<file path="src/rtl/ping_sequencer_if.sv">
// Control and sample-stream bundle for ping_sequencer: start/abort/lengths,
// transmit sample handshake, received sample strobe and status.
interface ping_sequencer_if #(
  parameter int DAC_BITS = 16,
  parameter int ADC_BITS = 12,
  parameter int LEN_W    = 16
);
  logic                start;
  logic                abort;
  logic [LEN_W-1:0]    tx_len;
  logic [LEN_W-1:0]    rx_len;
  logic [DAC_BITS-1:0] tx_data;
  logic                tx_valid;
  logic                tx_ready;
  logic [ADC_BITS-1:0] rx_data;
  logic                rx_valid;
  logic                busy;
  logic                done;

  modport master (
    output start, abort, tx_len, rx_len, tx_data, tx_valid,
    input  tx_ready, rx_data, rx_valid, busy, done
  );

  modport slave (
    input  start, abort, tx_len, rx_len, tx_data, tx_valid,
    output tx_ready, rx_data, rx_valid, busy, done
  );
endinterface

</file>
<file path="src/rtl/ping_sequencer.sv">
// One transmit/receive ping: DAC burst with transmit_enable, guard, then ADC conversions.
// Optional macro PING_UNDERRUN_FILL_EN: send midscale instead of stalling on tx underrun.
module ping_sequencer #(
  parameter int DAC_BITS     = 16,
  parameter int ADC_FRAME    = 16,
  parameter int ADC_BITS     = 12,
  parameter int GUARD_CYCLES = 96,
  parameter int LEN_W        = 16
) (
  input  logic clk48,
  input  logic reset,
  ping_sequencer_if.slave ctl,
  output logic transmit_enable,
  output logic dac_cs,
  output logic dac_sdi,
  output logic adc_cs,
  input  logic adc_sdo
`ifdef PING_UNDERRUN_FILL_EN
  ,
  output logic [15:0] underrun_count
`endif
);

  typedef enum logic [2:0] {
    IDLE, TX_LOAD, TX_SHIFT, GUARD, RX_SHIFT, RX_GAP, DONE
  } state_t;

  localparam int M1      = (DAC_BITS > ADC_FRAME) ? DAC_BITS : ADC_FRAME;
  localparam int CYC_MAX = (M1 > GUARD_CYCLES) ? M1 : GUARD_CYCLES;
  localparam int CNT_W   = $clog2(CYC_MAX + 1);

  localparam logic [CNT_W-1:0] DAC_LAST   = CNT_W'(DAC_BITS - 1);
  localparam logic [CNT_W-1:0] ADC_LAST   = CNT_W'(ADC_FRAME - 1);
  localparam logic [CNT_W-1:0] GUARD_LAST = CNT_W'((GUARD_CYCLES > 0) ? GUARD_CYCLES - 1 : 0);

  state_t              state, state_nxt, post_tx;
  logic [CNT_W-1:0]    cyc_cnt;
  logic [LEN_W-1:0]    tx_cnt, rx_cnt, tx_cnt_inc, rx_cnt_inc;
  logic [LEN_W-1:0]    tx_len_q, rx_len_q;
  logic [DAC_BITS-1:0] tx_sh;
  logic [ADC_BITS-1:0] rx_sh, rx_data_q, rx_word;
  logic                tx_ready, rx_valid, busy, done;
  logic                abort_hit;

`ifdef PING_UNDERRUN_FILL_EN
  localparam logic [DAC_BITS-1:0] MIDSCALE = {1'b1, {(DAC_BITS-1){1'b0}}};

  function automatic logic [15:0] sat_inc(input logic [15:0] v);
    return (v == 16'hFFFF) ? v : v + 16'd1;
  endfunction
`endif

  assign tx_cnt_inc = tx_cnt + LEN_W'(1);
  assign rx_cnt_inc = rx_cnt + LEN_W'(1);
  assign rx_word    = {rx_sh[ADC_BITS-2:0], adc_sdo};
  assign abort_hit  = ctl.abort && (state != IDLE);

  assign ctl.tx_ready = tx_ready;
  assign ctl.rx_valid = rx_valid;
  assign ctl.rx_data  = rx_data_q;
  assign ctl.busy     = busy;
  assign ctl.done     = done;

  always_ff @(posedge clk48) begin
    if (reset || abort_hit) state <= IDLE;
    else                    state <= state_nxt;
  end

  always_comb begin
    state_nxt       = state;
    post_tx         = DONE;
    tx_ready        = 1'b0;
    rx_valid        = 1'b0;
    busy            = (state != IDLE);
    done            = 1'b0;
    transmit_enable = 1'b0;
    dac_cs          = 1'b1;
    dac_sdi         = 1'b0;
    adc_cs          = 1'b1;

    if (GUARD_CYCLES != 0)   post_tx = GUARD;
    else if (rx_len_q != '0) post_tx = RX_SHIFT;

    case (state)
      IDLE: begin
        if (ctl.start) begin
          if (ctl.tx_len != '0)                           state_nxt = TX_LOAD;
          else if (ctl.rx_len != '0 && GUARD_CYCLES != 0) state_nxt = GUARD;
          else if (ctl.rx_len != '0)                      state_nxt = RX_SHIFT;
          else                                            state_nxt = DONE;
        end
      end
      TX_LOAD: begin
        tx_ready        = 1'b1;
        transmit_enable = 1'b1;
`ifdef PING_UNDERRUN_FILL_EN
        state_nxt = TX_SHIFT;
`else
        if (ctl.tx_valid) state_nxt = TX_SHIFT;
`endif
      end
      TX_SHIFT: begin
        transmit_enable = 1'b1;
        dac_cs          = 1'b0;
        dac_sdi         = tx_sh[DAC_BITS-1];
        if (cyc_cnt == DAC_LAST) state_nxt = (tx_cnt_inc == tx_len_q) ? post_tx : TX_LOAD;
      end
      GUARD: begin
        if (cyc_cnt == GUARD_LAST) state_nxt = (rx_len_q != '0) ? RX_SHIFT : DONE;
      end
      RX_SHIFT: begin
        adc_cs = 1'b0;
        if (cyc_cnt == ADC_LAST) state_nxt = RX_GAP;
      end
      RX_GAP: begin
        rx_valid  = 1'b1;
        state_nxt = (rx_cnt_inc == rx_len_q) ? DONE : RX_SHIFT;
      end
      DONE: begin
        done      = 1'b1;
        state_nxt = IDLE;
      end
      default: state_nxt = IDLE;
    endcase
  end

  // Control counters and the visible sample register
  always_ff @(posedge clk48) begin
    if (reset || abort_hit) begin
      cyc_cnt   <= '0;
      tx_cnt    <= '0;
      rx_cnt    <= '0;
      rx_data_q <= '0;
`ifdef PING_UNDERRUN_FILL_EN
      if (reset) underrun_count <= '0;
`endif
    end else begin
      cyc_cnt <= (state_nxt != state) ? '0 : cyc_cnt + CNT_W'(1);
      if (state == IDLE && ctl.start) begin
        tx_cnt <= '0;
        rx_cnt <= '0;
`ifdef PING_UNDERRUN_FILL_EN
        underrun_count <= '0;
`endif
      end
`ifdef PING_UNDERRUN_FILL_EN
      if (state == TX_LOAD && !ctl.tx_valid) underrun_count <= sat_inc(underrun_count);
`endif
      if (state == TX_SHIFT && cyc_cnt == DAC_LAST) tx_cnt <= tx_cnt_inc;
      if (state == RX_SHIFT && cyc_cnt == ADC_LAST) rx_data_q <= rx_word;
      if (state == RX_GAP) rx_cnt <= rx_cnt_inc;
    end
  end

  // Shift registers and latched lengths
  always_ff @(posedge clk48) begin
    if (state == IDLE && ctl.start) begin
      tx_len_q <= ctl.tx_len;
      rx_len_q <= ctl.rx_len;
    end
    if (state == TX_LOAD) begin
`ifdef PING_UNDERRUN_FILL_EN
      tx_sh <= ctl.tx_valid ? ctl.tx_data : MIDSCALE;
`else
      if (ctl.tx_valid) tx_sh <= ctl.tx_data;
`endif
    end else if (state == TX_SHIFT) begin
      tx_sh <= {tx_sh[DAC_BITS-2:0], 1'b0};
    end
    if (state == RX_SHIFT) rx_sh <= rx_word;
  end

endmodule

</file>
<file path="src/flat_wrapper.sv">
// flat-port wrapper written by rule: the top's interface ports become plain ports
module ping_sequencer_flat 
#(
  parameter int DAC_BITS     = 16,
  parameter int ADC_FRAME    = 16,
  parameter int ADC_BITS     = 12,
  parameter int GUARD_CYCLES = 96,
  parameter int LEN_W        = 16
)
  (clk48, reset, transmit_enable, dac_cs, dac_sdi, adc_cs, adc_sdo, ctl_start, ctl_abort, ctl_tx_len, ctl_rx_len, ctl_tx_data, ctl_tx_valid, ctl_tx_ready, ctl_rx_data, ctl_rx_valid, ctl_busy, ctl_done);
  ping_sequencer_if #(.DAC_BITS(DAC_BITS), .ADC_BITS(ADC_BITS), .LEN_W(LEN_W)) ctl_i ();
  input  logic clk48;
  input  logic reset;
  output logic transmit_enable;
  output logic dac_cs;
  output logic dac_sdi;
  output logic adc_cs;
  input  logic adc_sdo;
  input wire logic [$bits(ctl_i.start)-1:0] ctl_start;
  input wire logic [$bits(ctl_i.abort)-1:0] ctl_abort;
  input wire logic [$bits(ctl_i.tx_len)-1:0] ctl_tx_len;
  input wire logic [$bits(ctl_i.rx_len)-1:0] ctl_rx_len;
  input wire logic [$bits(ctl_i.tx_data)-1:0] ctl_tx_data;
  input wire logic [$bits(ctl_i.tx_valid)-1:0] ctl_tx_valid;
  output wire logic [$bits(ctl_i.tx_ready)-1:0] ctl_tx_ready;
  output wire logic [$bits(ctl_i.rx_data)-1:0] ctl_rx_data;
  output wire logic [$bits(ctl_i.rx_valid)-1:0] ctl_rx_valid;
  output wire logic [$bits(ctl_i.busy)-1:0] ctl_busy;
  output wire logic [$bits(ctl_i.done)-1:0] ctl_done;
  assign ctl_i.start = ctl_start;
  assign ctl_i.abort = ctl_abort;
  assign ctl_i.tx_len = ctl_tx_len;
  assign ctl_i.rx_len = ctl_rx_len;
  assign ctl_i.tx_data = ctl_tx_data;
  assign ctl_i.tx_valid = ctl_tx_valid;
  assign ctl_tx_ready = ctl_i.tx_ready;
  assign ctl_rx_data = ctl_i.rx_data;
  assign ctl_rx_valid = ctl_i.rx_valid;
  assign ctl_busy = ctl_i.busy;
  assign ctl_done = ctl_i.done;
  ping_sequencer #(.DAC_BITS(DAC_BITS), .ADC_FRAME(ADC_FRAME), .ADC_BITS(ADC_BITS), .GUARD_CYCLES(GUARD_CYCLES), .LEN_W(LEN_W)) u_core (.clk48(clk48), .reset(reset), .ctl(ctl_i), .transmit_enable(transmit_enable), .dac_cs(dac_cs), .dac_sdi(dac_sdi), .adc_cs(adc_cs), .adc_sdo(adc_sdo));
endmodule
</file>
<file path="config.mk">
export PLATFORM = ihp-sg13g2
export DESIGN_NAME = ping_sequencer_flat
export DESIGN_NICKNAME = d
export VERILOG_FILES = /design/src/rtl/ping_sequencer_if.sv /design/src/rtl/ping_sequencer.sv /design/src/flat_wrapper.sv
export SDC_FILE = /design/constraint.sdc
export NUM_CORES = 1
export LEC_CHECK = 0
export ABC_AREA = 1
export BUFFER_PORTS_ARGS = -buffer_cell sg13g2_buf_2
export CORE_MARGIN = 24
export CORE_UTILIZATION = 40
export DETAILED_ROUTE_END_ITERATION = 6
export SLEW_MARGIN = 0
export SYNTH_ARGS = -nofsm -noshare
export SYNTH_HDL_FRONTEND = slang
export SYNTH_SLANG_ARGS = --single-unit
</file>
<file path="constraint.sdc">
create_clock -name clk48 -period 2.05 [get_ports clk48]
set_input_delay 0.41 -clock clk48 [delete_from_list [all_inputs] [get_ports clk48]]
set_output_delay 0.41 -clock clk48 [all_outputs]
set_load 0.1 [all_outputs]
</file>
==> results of run 1 <==
==> logic make-up (layout without fill, tap and decap cells) <==
kind of cell           Yosys count  count (layout)
other                            1             113
flip-flops                     113             113
buffers and inverters           96             266
multiplexers                    14              14
AND/OR/NAND/NOR                287             287
XOR/XNOR                        45              45
AO/OA/AOI/OAI                  133             133
==> cell type report <==
type	instances	share of cell area, %
clock buffer	49	10.8
clock inverter	15	0.586
inverter	68	2.66
multi-input combinational	479	32.4
sequential	113	39.8
tie	113	5.88
timing repair buffer	134	7.94
==> what timing repair did <==
action / 4_1_cts / 5_1_grt
setup buffers: 5 / 4
endpoints found under the setup margin: 7 / 8
pin swaps: 4 / 9
resized for setup: 1 / 10
==> sequential cells by signal (all words and copies together) (netlist names) <==
name	cells
u_core.ctl.rx_data	12
u_core.tx_cnt	16
u_core.tx_sh	16
u_core.rx_cnt	16
u_core.rx_sh	11
u_core.state	3
u_core.tx_len_q	16
u_core.cyc_cnt	7
u_core.rx_len_q	16
==> cell usage after synthesis (9+ instances only) <==
cell,n,area (um^2)
xor2_1,11,160
xnor2_1,34,494
nor3_1,10,90.7
nand3_1,34,308
inv_1,68,370
nand2_1,127,922
dfrbpq_1,113,5540
a21oi_1,67,608
mux2_1,14,254
o21ai_1,62,562
buf_1,25,181
nand2b_1,24,218
nor2b_1,12,109
nor2_1,49,356
nand4_1,9,98.0
==> stage by stage <==
stage	hold WS (ps)	std cells	power, mW
global placement	278	898	3.95
global route	182	971	7.45
CTS	190	967	7.22
finish	214	971	7.18
floorplan	268	801	3.79
detailed placement	280	898	3.96
==> critical path: stages (launching register included) <==
cell and delay, ps:
dfrbpq_2 190, nand3_1 140, nor3_2 130, nand4_1 170
nor3_2 160, nand4_1 140, buf_2 120, nor2_2 80
nand3_1 120, nand2_1 50, nand2_1 60, nand2_1 40
nand3_1 120, nand2_1 70, nand2_2 50, nand3_1 50
nand2_2 120, nor2b_1 80
==> layer usage <==
metal   global-route usage [%]  wire length (um)
Metal2                    15.0             10500
Metal3                    9.75              8670
Metal4                  0.0685               485
Metal5                       0                 0
==> power breakdown <==
group	switching, mW	total (mW)	internal [mW]
logic	0.305	0.542	0.237
clock network	0.907	3.24	2.33
registers	0.0886	3.40	3.31
total	1.30	7.18	5.88
==> final timing paths <==
kind                            cells past startpoint              from  slack, ps                  to
worst max register to register                     17  u_core.tx_cnt[2]         30   u_core.cyc_cnt[4]
worst min register to register                      2   u_core.rx_sh[6]        290     u_core.rx_sh[6]
worst max-delay path                               17  u_core.tx_cnt[2]         30   u_core.cyc_cnt[4]
worst min-delay path                                3     ctl_rx_len[1]        210  u_core.rx_len_q[1]
==> reports/results.tsv, run 1 <==
stage	metric	value	unit
run_status	outcome	finished with violations	
run_status	failing checks	max-fanout violations	
timing	Pins Over Slew Limit	0	
cells_and_area	n_diodes	0	
synthesis	sequential element share of the synthesized area	52.0	%
drt	Wirelength per Cell	20.3	um
drt	final WL	19700	um
timing	Slew Limit Headroom	88.8	%
synthesis	post-synthesis compound-gate area fraction	11.4	%
timing	min Tclk post-route	2020	ps
power	Leakage	815	nW
placed_design	DP Worst Slack	22.0	ps
cts	worst skew pair latency	370	ps
drt	Via density	5.20	
timing	clock skew	7.17	ps
cts	clock slew at reported path FFs	20	ps
placed_design	port bufs	73	
critical_path	Data required, critical path	2280	ps
synthesis	Yosys Warn Count	1	
die	IO Pins	74	
cells_and_area	register area	5540	um^2
cells_and_area	commonest non-fill, non-tap cell in the layout	nand2_1	
synthesis	mapped cell area	10600	um^2
timing	final setup violation count	0	
cts	root buffer cell	buf_8	
timing	max-fanout violation count	1	
die	Die Area	44600	um^2
job	max_cap viols	0	
timing	Max Freq	495	MHz
cts	total CTS buffers	49	
cells_and_area	final instance area	13900	um^2
critical_path	crit end category	flop	
critical_path	crit path DAT	2250	ps
critical_path	WS Path Type	flop to flop	
synthesis	predominant post-synthesis flop cell	dfrbpq_1	
synthesis	syn avg cell area	15.4	um^2
power	maximum vdd drop	6.22	mV
cts	clock sinks	113	
synthesis	Synth cell types	26	
timing	Final Hold Viols	0	
cts	Max Buffers Root-to-Sink	3	
timing	Final Cycle Share	98.5	%
die	tap cells	0	
global_routing	first-pass GRT wire length	31500	um
cells_and_area	fraction of layout cells with a size suffix above 1	14.6	%
cells_and_area	commonest cells after routing, fill and taps aside	124 x nand2_1, 113 x tiehi, 110 x dfrbpq_1	
min_path	hold crit path type	input pin to flop	
drt	1st-iter DRT viols	185	
drt	via count	5048	
die	die span in x	211	um
cts	H-tree lvl count	5	
cells_and_area	layout overhead on the synthesized area	31.0	%
critical_path	startpoint class of the critical path	flop	
synthesis	Simple-Gate Fraction of Synth Area	22.1	%
cells_and_area	footprint of the multi-input gates	4510	um^2
cts	CTS tree	done	
global_routing	largest net degree at the start of global routing	17	
synthesis	mux contribution to synthesized area	2.39	%
die	Std-Cell Rows	42	
placed_design	Area after DPL	12200	um^2
cells_and_area	Finished Core Util	54.0	%
timing	Slew @ Worst Pin	281	ps
synthesis	XOR/XNOR Fraction of Synth Area	6.14	%
die	Initial Util	41.2	%
drt	Antenna Nets Post-Route	0	
timing	setup tns final	0	ps
synthesis	Seq cells post-synth	113	
drt	DRC errors left	0	
cells_and_area	Fill cells	1506	
die	core footprint	25800	um^2
placed_design	RD Place Congestion	0.521	
cts	Post-CTS Hold Buffers	0	
global_routing	grt total ovfl	0	
placed_design	DP Wirelength	14900	um
cells_and_area	nets@finish	1012	
global_routing	gr usage total	6.06	%
synthesis	combinational family with the most area after synthesis	simple AND/OR/NAND/NOR gates	
timing	setup ws final	31.4	ps
critical_path	crit path max fanout	7	
die	Die Y	211	um
global_routing	initial antenna violation count	0	
timing	RSZ-0062 raised after global routing	yes	
global_routing	number of global-route vias before repair	5149	
power	pwr dens	515	nW/um^2
drt	1st-pass router iterations	4	
synthesis	Cells after Synth	689	
Power figures use the tool's default switching activity.
==> run 2, diff against run 1 <==
--- a/config.mk
+++ b/config.mk
@@ -10,6 +10,7 @@
 export CORE_MARGIN = 24
 export CORE_UTILIZATION = 40
 export DETAILED_ROUTE_END_ITERATION = 6
+export PLACE_DENSITY_LB_ADDON = 0.3
 export SLEW_MARGIN = 0
 export SYNTH_ARGS = -nofsm -noshare
 export SYNTH_HDL_FRONTEND = slang
==> reports/results.tsv, run 2 (synthesized netlist as in run 1, its figures left out) <==
stage	metric	value	unit	change
timing	min Tclk post-route	2100	ps	was 2020 ps
cells_and_area	footprint of the multi-input gates	4530	um^2	was 4510 um^2
cells_and_area	layout overhead on the synthesized area	32.0	%	was 31.0%
global_routing	grt total ovfl	0		unchanged
power	Switch Pwr	1.28	mW	was 1.30 mW
die	Die Y	211	um	unchanged
cts	clock slew at reported path FFs	20	ps	about the same
timing	final setup violation count	8		was 0
cells_and_area	Finished Core Util	54.4	%	was 54.0%
placed_design	DP Worst Slack	-10.2	ps	was 22.0 ps
timing	Max Freq	476	MHz	was 495 MHz
cells_and_area	fraction of layout cells with a size suffix above 1	14.6	%	about the same
cells_and_area	register area	5540	um^2	about the same
power	Cell Int Power	5.88	mW	about the same
cells_and_area	nets@finish	1026		was 1012
cts	CTS tree	done		unchanged
placed_design	Area after DPL	12300	um^2	was 12200 um^2
cts	worst skew pair latency	360	ps	was 370 ps
critical_path	crit end category	flop		unchanged
cells_and_area	Fill cells	1474		was 1506
cells_and_area	fin cells	985		was 971
timing	Slew @ Worst Pin	298	ps	was 281 ps
die	tap cells	0		unchanged
cts	H-tree lvl count	5		unchanged
timing	Pins Over Slew Limit	0		unchanged
timing	setup tns final	-109	ps	was 0 ps
cts	Max Buffers Root-to-Sink	3		unchanged
global_routing	initial antenna violation count	0		unchanged
global_routing	number of global-route vias before repair	5211		was 5149
timing	max-fanout violation count	1		unchanged
global_routing	global route hottest layer	Metal2		unchanged
timing	RSZ-0062 raised after global routing	yes		unchanged
drt	Antenna Nets Post-Route	0		unchanged
drt	1st-iter DRT viols	221		was 185
cts	total CTS buffers	49		unchanged
cts	clock sinks	113		unchanged
global_routing	routing usage on Metal3	9.82	%	was 9.75%
timing	setup ws final	-50.8	ps	was 31.4 ps
placed_design	RD Place Congestion	0.515		was 0.521
timing	Slew Limit Headroom	88.1	%	was 88.8%
die	Std-Cell Rows	42		unchanged
global_routing	Metal4 Usage GRT	0	%	was 0.0685%
drt	1st-pass router iterations	4		unchanged
timing	Final Cycle Share	102	%	was 98.5%
critical_path	startpoint class of the critical path	flop		unchanged
drt	Wirelength per Cell	20.0	um	was 20.3 um
drt	Via density	5.19		was 5.20
placed_design	DP Wirelength	14900	um	about the same
critical_path	crit path DAT	2340	ps	was 2250 ps
placed_design	port bufs	73		unchanged
cells_and_area	commonest cells after routing, fill and taps aside	124 x nand2_1, 113 x tiehi, 111 x dfrbpq_1		was 124 x nand2_1, 113 x tiehi, 110 x dfrbpq_1
power	Comb pwr share	7.6	%	about the same
power	power share of the sequential group	47.5	%	was 47.3%
power	sw frac	17.8	%	was 18.1%
die	die span in x	211	um	unchanged
global_routing	largest net degree at the start of global routing	17		unchanged
power	clock share of power	44.9	%	was 45.1%
cells_and_area	commonest non-fill, non-tap cell in the layout	nand2_1		unchanged
cts	Post-CTS Hold Buffers	0		unchanged
power	Leakage	814	nW	was 815 nW
critical_path	crit path max fanout	3		was 7
global_routing	Metal2 GRT Util	14.6	%	was 15.0%
die	IO Pins	74		unchanged
die	core footprint	25800	um^2	unchanged
die	Die Area	44600	um^2	unchanged
global_routing	gr usage total	5.98	%	was 6.06%
critical_path	WS Path Type	flop to flop		unchanged
run_status	outcome	finished with violations		unchanged
power	maximum vdd drop	10.4	mV	was 6.22 mV
timing	Final Hold Viols	0		unchanged
timing	Hold Slack	218	ps	was 214 ps
power	pwr dens	509	nW/um^2	was 515 nW/um^2
cells_and_area	n_diodes	0		unchanged
critical_path	Data required, critical path	2290	ps	was 2280 ps
timing	clock skew	5.23	ps	was 7.17 ps
min_path	hold crit path type	input pin to flop		unchanged
placed_design	placed insts	899		was 898
drt	via count	5117		was 5048
global_routing	first-pass GRT wire length	31300	um	was 31500 um
drt	DRC errors left	0		unchanged
job	max_cap viols	0		unchanged
cts	root buffer cell	buf_8		unchanged
cells_and_area	final instance area	14100	um^2	was 13900 um^2
die	Initial Util	41.2	%	unchanged
drt	final WL	19700	um	about the same
power	total power	7.15	mW	was 7.18 mW
run_status	failing checks	max-fanout violations, negative setup slack		was max-fanout violations
-- run 2: power groups by stage --
stage	clock [mW]	sequential [mW]	combinational, mW
floorplan	0	3.39	0.406
global placement	0	3.42	0.528
detailed placement	0	3.42	0.533
CTS	3.26	3.40	0.537
global route	3.39	3.42	0.615
finish	3.21	3.40	0.540
-- run 2: repair_timing --
item | CTS | global route
setup buffers | 5 | 18
pin swaps | 2 | 17
resized for setup | 1 | 12
endpoints found under the setup margin | 7 | 8
-- run 2: worst max-delay path, cell delays in order (launching register included) --
cell and delay (ps):
dfrbpq_2 190, nand3_1 140, nor2_2 90, nand3_1 110, nor2_2 100, nand2_2 60
nor2_2 80, nand4_1 190, nor2_2 110, nand3_1 150, buf_1 110, buf_1 70
buf_1 60, buf_1 60, buf_1 60, buf_1 70, buf_1 80, buf_1 70
buf_1 60, nand3_1 40, a21oi_1 60
-- run 2: final cells by class --
class | instances | share of cell area [%]
clock buffer | 49 | 10.7
tie | 113 | 5.84
timing repair buffer | 148 | 8.59
clock inverter | 15 | 0.581
multi-input combinational | 479 | 32.2
inverter | 68 | 2.63
sequential | 113 | 39.4
-- run 2: per-layer routing --
metal,part of all wire (%),wire length (um)
Metal2,54,10600
Metal3,43,8540
Metal4,2.7,541
Metal5,0,0
-- run 2: path summary, 6_finish.rpt --
check | start | to | slack, ps | cells after the start
setup / recovery | u_core.rx_cnt[2] | u_core.rx_cnt[14] | -50 | 20
hold / removal | ctl_rx_len[10] | u_core.rx_len_q[10] | 220 | 3
setup reg to reg | u_core.rx_cnt[2] | u_core.rx_cnt[14] | -50 | 20
hold reg to reg | u_core.rx_sh[6] | u_core.rx_sh[6] | 290 | 2
==> run 3, diff against run 2 <==
--- a/config.mk
+++ b/config.mk
@@ -11,6 +11,7 @@
 export CORE_UTILIZATION = 40
 export DETAILED_ROUTE_END_ITERATION = 6
 export PLACE_DENSITY_LB_ADDON = 0.3
+export SETUP_SLACK_MARGIN = 0.4
 export SLEW_MARGIN = 0
 export SYNTH_ARGS = -nofsm -noshare
 export SYNTH_HDL_FRONTEND = slang
==> reports/results.tsv, run 3 (synthesized netlist as in run 1, its figures left out) <==
stage	metric	value	unit	change
placed_design	Area after DPL	12200	um^2	was 12300 um^2
placed_design	DP Wirelength	15300	um	was 14900 um
critical_path	CP max stage delay	180	ps	was 190 ps
critical_path	startpoint class of the critical path	flop		unchanged
power	total power	7.18	mW	was 7.15 mW
critical_path	crit end category	flop		unchanged
drt	1st-iter DRT viols	242		was 221
power	pwr dens	503	nW/um^2	was 509 nW/um^2
global_routing	initial antenna violation count	0		unchanged
die	Std-Cell Rows	42		unchanged
placed_design	placed insts	896		was 899
run_status	failing checks	max-fanout violations		was max-fanout violations, negative setup slack
cells_and_area	register area	5540	um^2	about the same
timing	Slew Limit Headroom	88.5	%	was 88.1%
drt	via count	5081		was 5117
timing	Hold Slack	214	ps	was 218 ps
die	tap cells	0		unchanged
global_routing	gr usage total	6.12	%	was 5.98%
placed_design	DP Worst Slack	-19.2	ps	was -10.2 ps
timing	Slew @ Worst Pin	289	ps	was 298 ps
power	Leakage	804	nW	was 814 nW
die	core footprint	25800	um^2	unchanged
timing	Final Hold Viols	0		unchanged
die	Initial Util	41.2	%	unchanged
drt	1st-pass router iterations	4		unchanged
cells_and_area	fraction of layout cells with a size suffix above 1	16.3	%	was 14.6%
cts	clock sinks	113		unchanged
cts	H-tree lvl count	5		unchanged
critical_path	Crit path max-delay family	simple AND/OR/NAND/NOR gates		unchanged
die	die span in x	211	um	unchanged
die	Die Y	211	um	unchanged
timing	setup ws final	39.0	ps	was -50.8 ps
global_routing	largest net degree at the start of global routing	17		unchanged
placed_design	port bufs	73		unchanged
cells_and_area	commonest non-fill, non-tap cell in the layout	nand2_1		unchanged
cells_and_area	layout overhead on the synthesized area	34.2	%	was 32.0%
job	max_cap viols	0		unchanged
timing	Pins Over Slew Limit	0		unchanged
drt	final WL	20200	um	was 19700 um
cells_and_area	commonest cells after routing, fill and taps aside	120 x nand2_1, 113 x tiehi, 110 x dfrbpq_1		was 124 x nand2_1, 113 x tiehi, 111 x dfrbpq_1
timing	min Tclk post-route	2010	ps	was 2100 ps
global_routing	grt total ovfl	0		unchanged
critical_path	WP buf/inv	10		was 9
cts	root buffer cell	buf_8		unchanged
critical_path	crit path max fanout	3		unchanged
min_path	hold crit path type	input pin to flop		unchanged
drt	DRC errors left	0		unchanged
cts	total CTS buffers	49		unchanged
cts	Max Buffers Root-to-Sink	3		unchanged
cts	worst skew pair latency	370	ps	was 360 ps
timing	max-fanout violation count	1		unchanged
timing	Max Freq	497	MHz	was 476 MHz
critical_path	cells along the critical path	nand3_1 -> nor2_2 -> nand3_1 -> nor2_2 -> nand2_2 -> nor2_2 -> nand4_1 -> nor2_2 -> nand3_1 -> buf_1 -> buf_1 -> buf_1 -> buf_1 -> buf_1 -> buf_1 -> buf_1 -> buf_1 -> buf_1 -> buf_1 -> nand3_1 -> a21oi_1		was nand3_1 -> nor2_2 -> nand3_1 -> nor2_2 -> nand2_2 -> nor2_2 -> nand4_1 -> nor2_2 -> nand3_1 -> buf_1 -> buf_1 -> buf_1 -> buf_1 -> buf_1 -> buf_1 -> buf_1 -> buf_1 -> buf_1 -> nand3_1 -> a21oi_1
cts	clock slew at reported path FFs	20	ps	about the same
critical_path	crit path DAT	2250	ps	was 2340 ps
cells_and_area	n_diodes	0		unchanged
critical_path	WS Path Type	flop to flop		unchanged
critical_path	CP dominant cell by count	buf_1		unchanged
global_routing	first-pass GRT wire length	31600	um	was 31300 um
power	maximum vdd drop	34.2	mV	was 10.4 mV
global_routing	number of global-route vias before repair	5185		was 5211
cells_and_area	final instance area	14300	um^2	was 14100 um^2
cells_and_area	footprint of the multi-input gates	4570	um^2	was 4530 um^2
die	IO Pins	74		unchanged
cells_and_area	Fill cells	1456		was 1474
cells_and_area	fin cells	1002		was 985
cells_and_area	nets@finish	1043		was 1026
drt	Wirelength per Cell	20.2	um	was 20.0 um
timing	clock skew	7.08	ps	was 5.23 ps
drt	Antenna Nets Post-Route	0		unchanged
drt	Via density	5.07		was 5.19
run_status	outcome	finished with violations		unchanged
critical_path	Data required, critical path	2290	ps	about the same
cts	CTS tree	done		unchanged
placed_design	RD Place Congestion	0.517		was 0.515
timing	final setup violation count	0		was 8
die	Die Area	44600	um^2	unchanged
critical_path	Crit-path slowest cell	dfrbpq_2		unchanged
timing	RSZ-0062 raised after global routing	yes		unchanged
timing	Final Cycle Share	98.1	%	was 102%
-- run 3: cell count changes in the layout (fill, tap and decap cells not counted), moves of 4 or more --
cell / previous run / this run
buf_1: 75 / 85
buf_4: 0 / 4
nand2_1: 124 / 120
nand2_2: 5 / 9
-- run 3: worst paths after layout --
kind              cells after the start  slack (ps)            endpoint        startpoint
hold reg to reg                       2         290     u_core.rx_sh[7]   u_core.rx_sh[7]
hold / removal                        3         210  u_core.rx_len_q[5]     ctl_rx_len[5]
setup / recovery                     21          40   u_core.rx_cnt[14]  u_core.rx_cnt[2]
setup reg to reg                     21          40   u_core.rx_cnt[14]  u_core.rx_cnt[2]
-- run 3: layer usage --
| layer | track usage [%] | vias up | wire [um] |
|---|---|---|---|
| Metal5 | 0 | - | 0 |
| Metal3 | 9.72 | 71 | 8650 |
| Metal2 | 15.2 | 2162 | 11000 |
| Metal1 | - | 2848 | - |
| Metal4 | 0.186 | 0 | 617 |
-- run 3: area by class of cell --
class,instances,share of cell area (%)
Inverter,68,2.62
Tie cell,113,5.74
Multi-Input combinational cell,479,32.0
Clock inverter,15,0.572
Sequential cell,113,38.8
Clock buffer,49,10.5
Timing Repair Buffer,165,9.75
-- run 3: worst register-to-register path, delay by kind of cell (launching register included) --
family | cells | stage delay, ps
buffers and inverters | 10 | 680
AO/OA/AOI/OAI | 1 | 70
flip-flops | 1 | 180
AND/OR/NAND/NOR | 10 | 950
-- run 3: repair_timing --
item,CTS,global route
hold buffers,0,0
pin swaps,20,16
setup buffers,31,11
hold endpoints to repair,0,0
setup endpoints to repair,12,57
resized for setup,15,19
-- run 3: metrics by stage --
| stage | setup TNS, ps | utilization (%) |
|---|---|---|
| 2_1_floorplan | 0 | - |
| 3_3_place_gp | 0 | 47.4 |
| 3_5_place_dp | -72.6 | 47.4 |
| 4_1_cts | 0 | 54.6 |
| 5_1_grt | -1300 | 55.3 |
| 6_report | 0 | 55.3 |
-- run 3: power breakdown --
| part | switching, mW | internal (mW) |
|---|---|---|
| Combinational | 0.311 | 0.250 |
| Sequential | 0.0888 | 3.31 |
| Clock | 0.891 | 2.33 |
| Total | 1.29 | 5.89 |
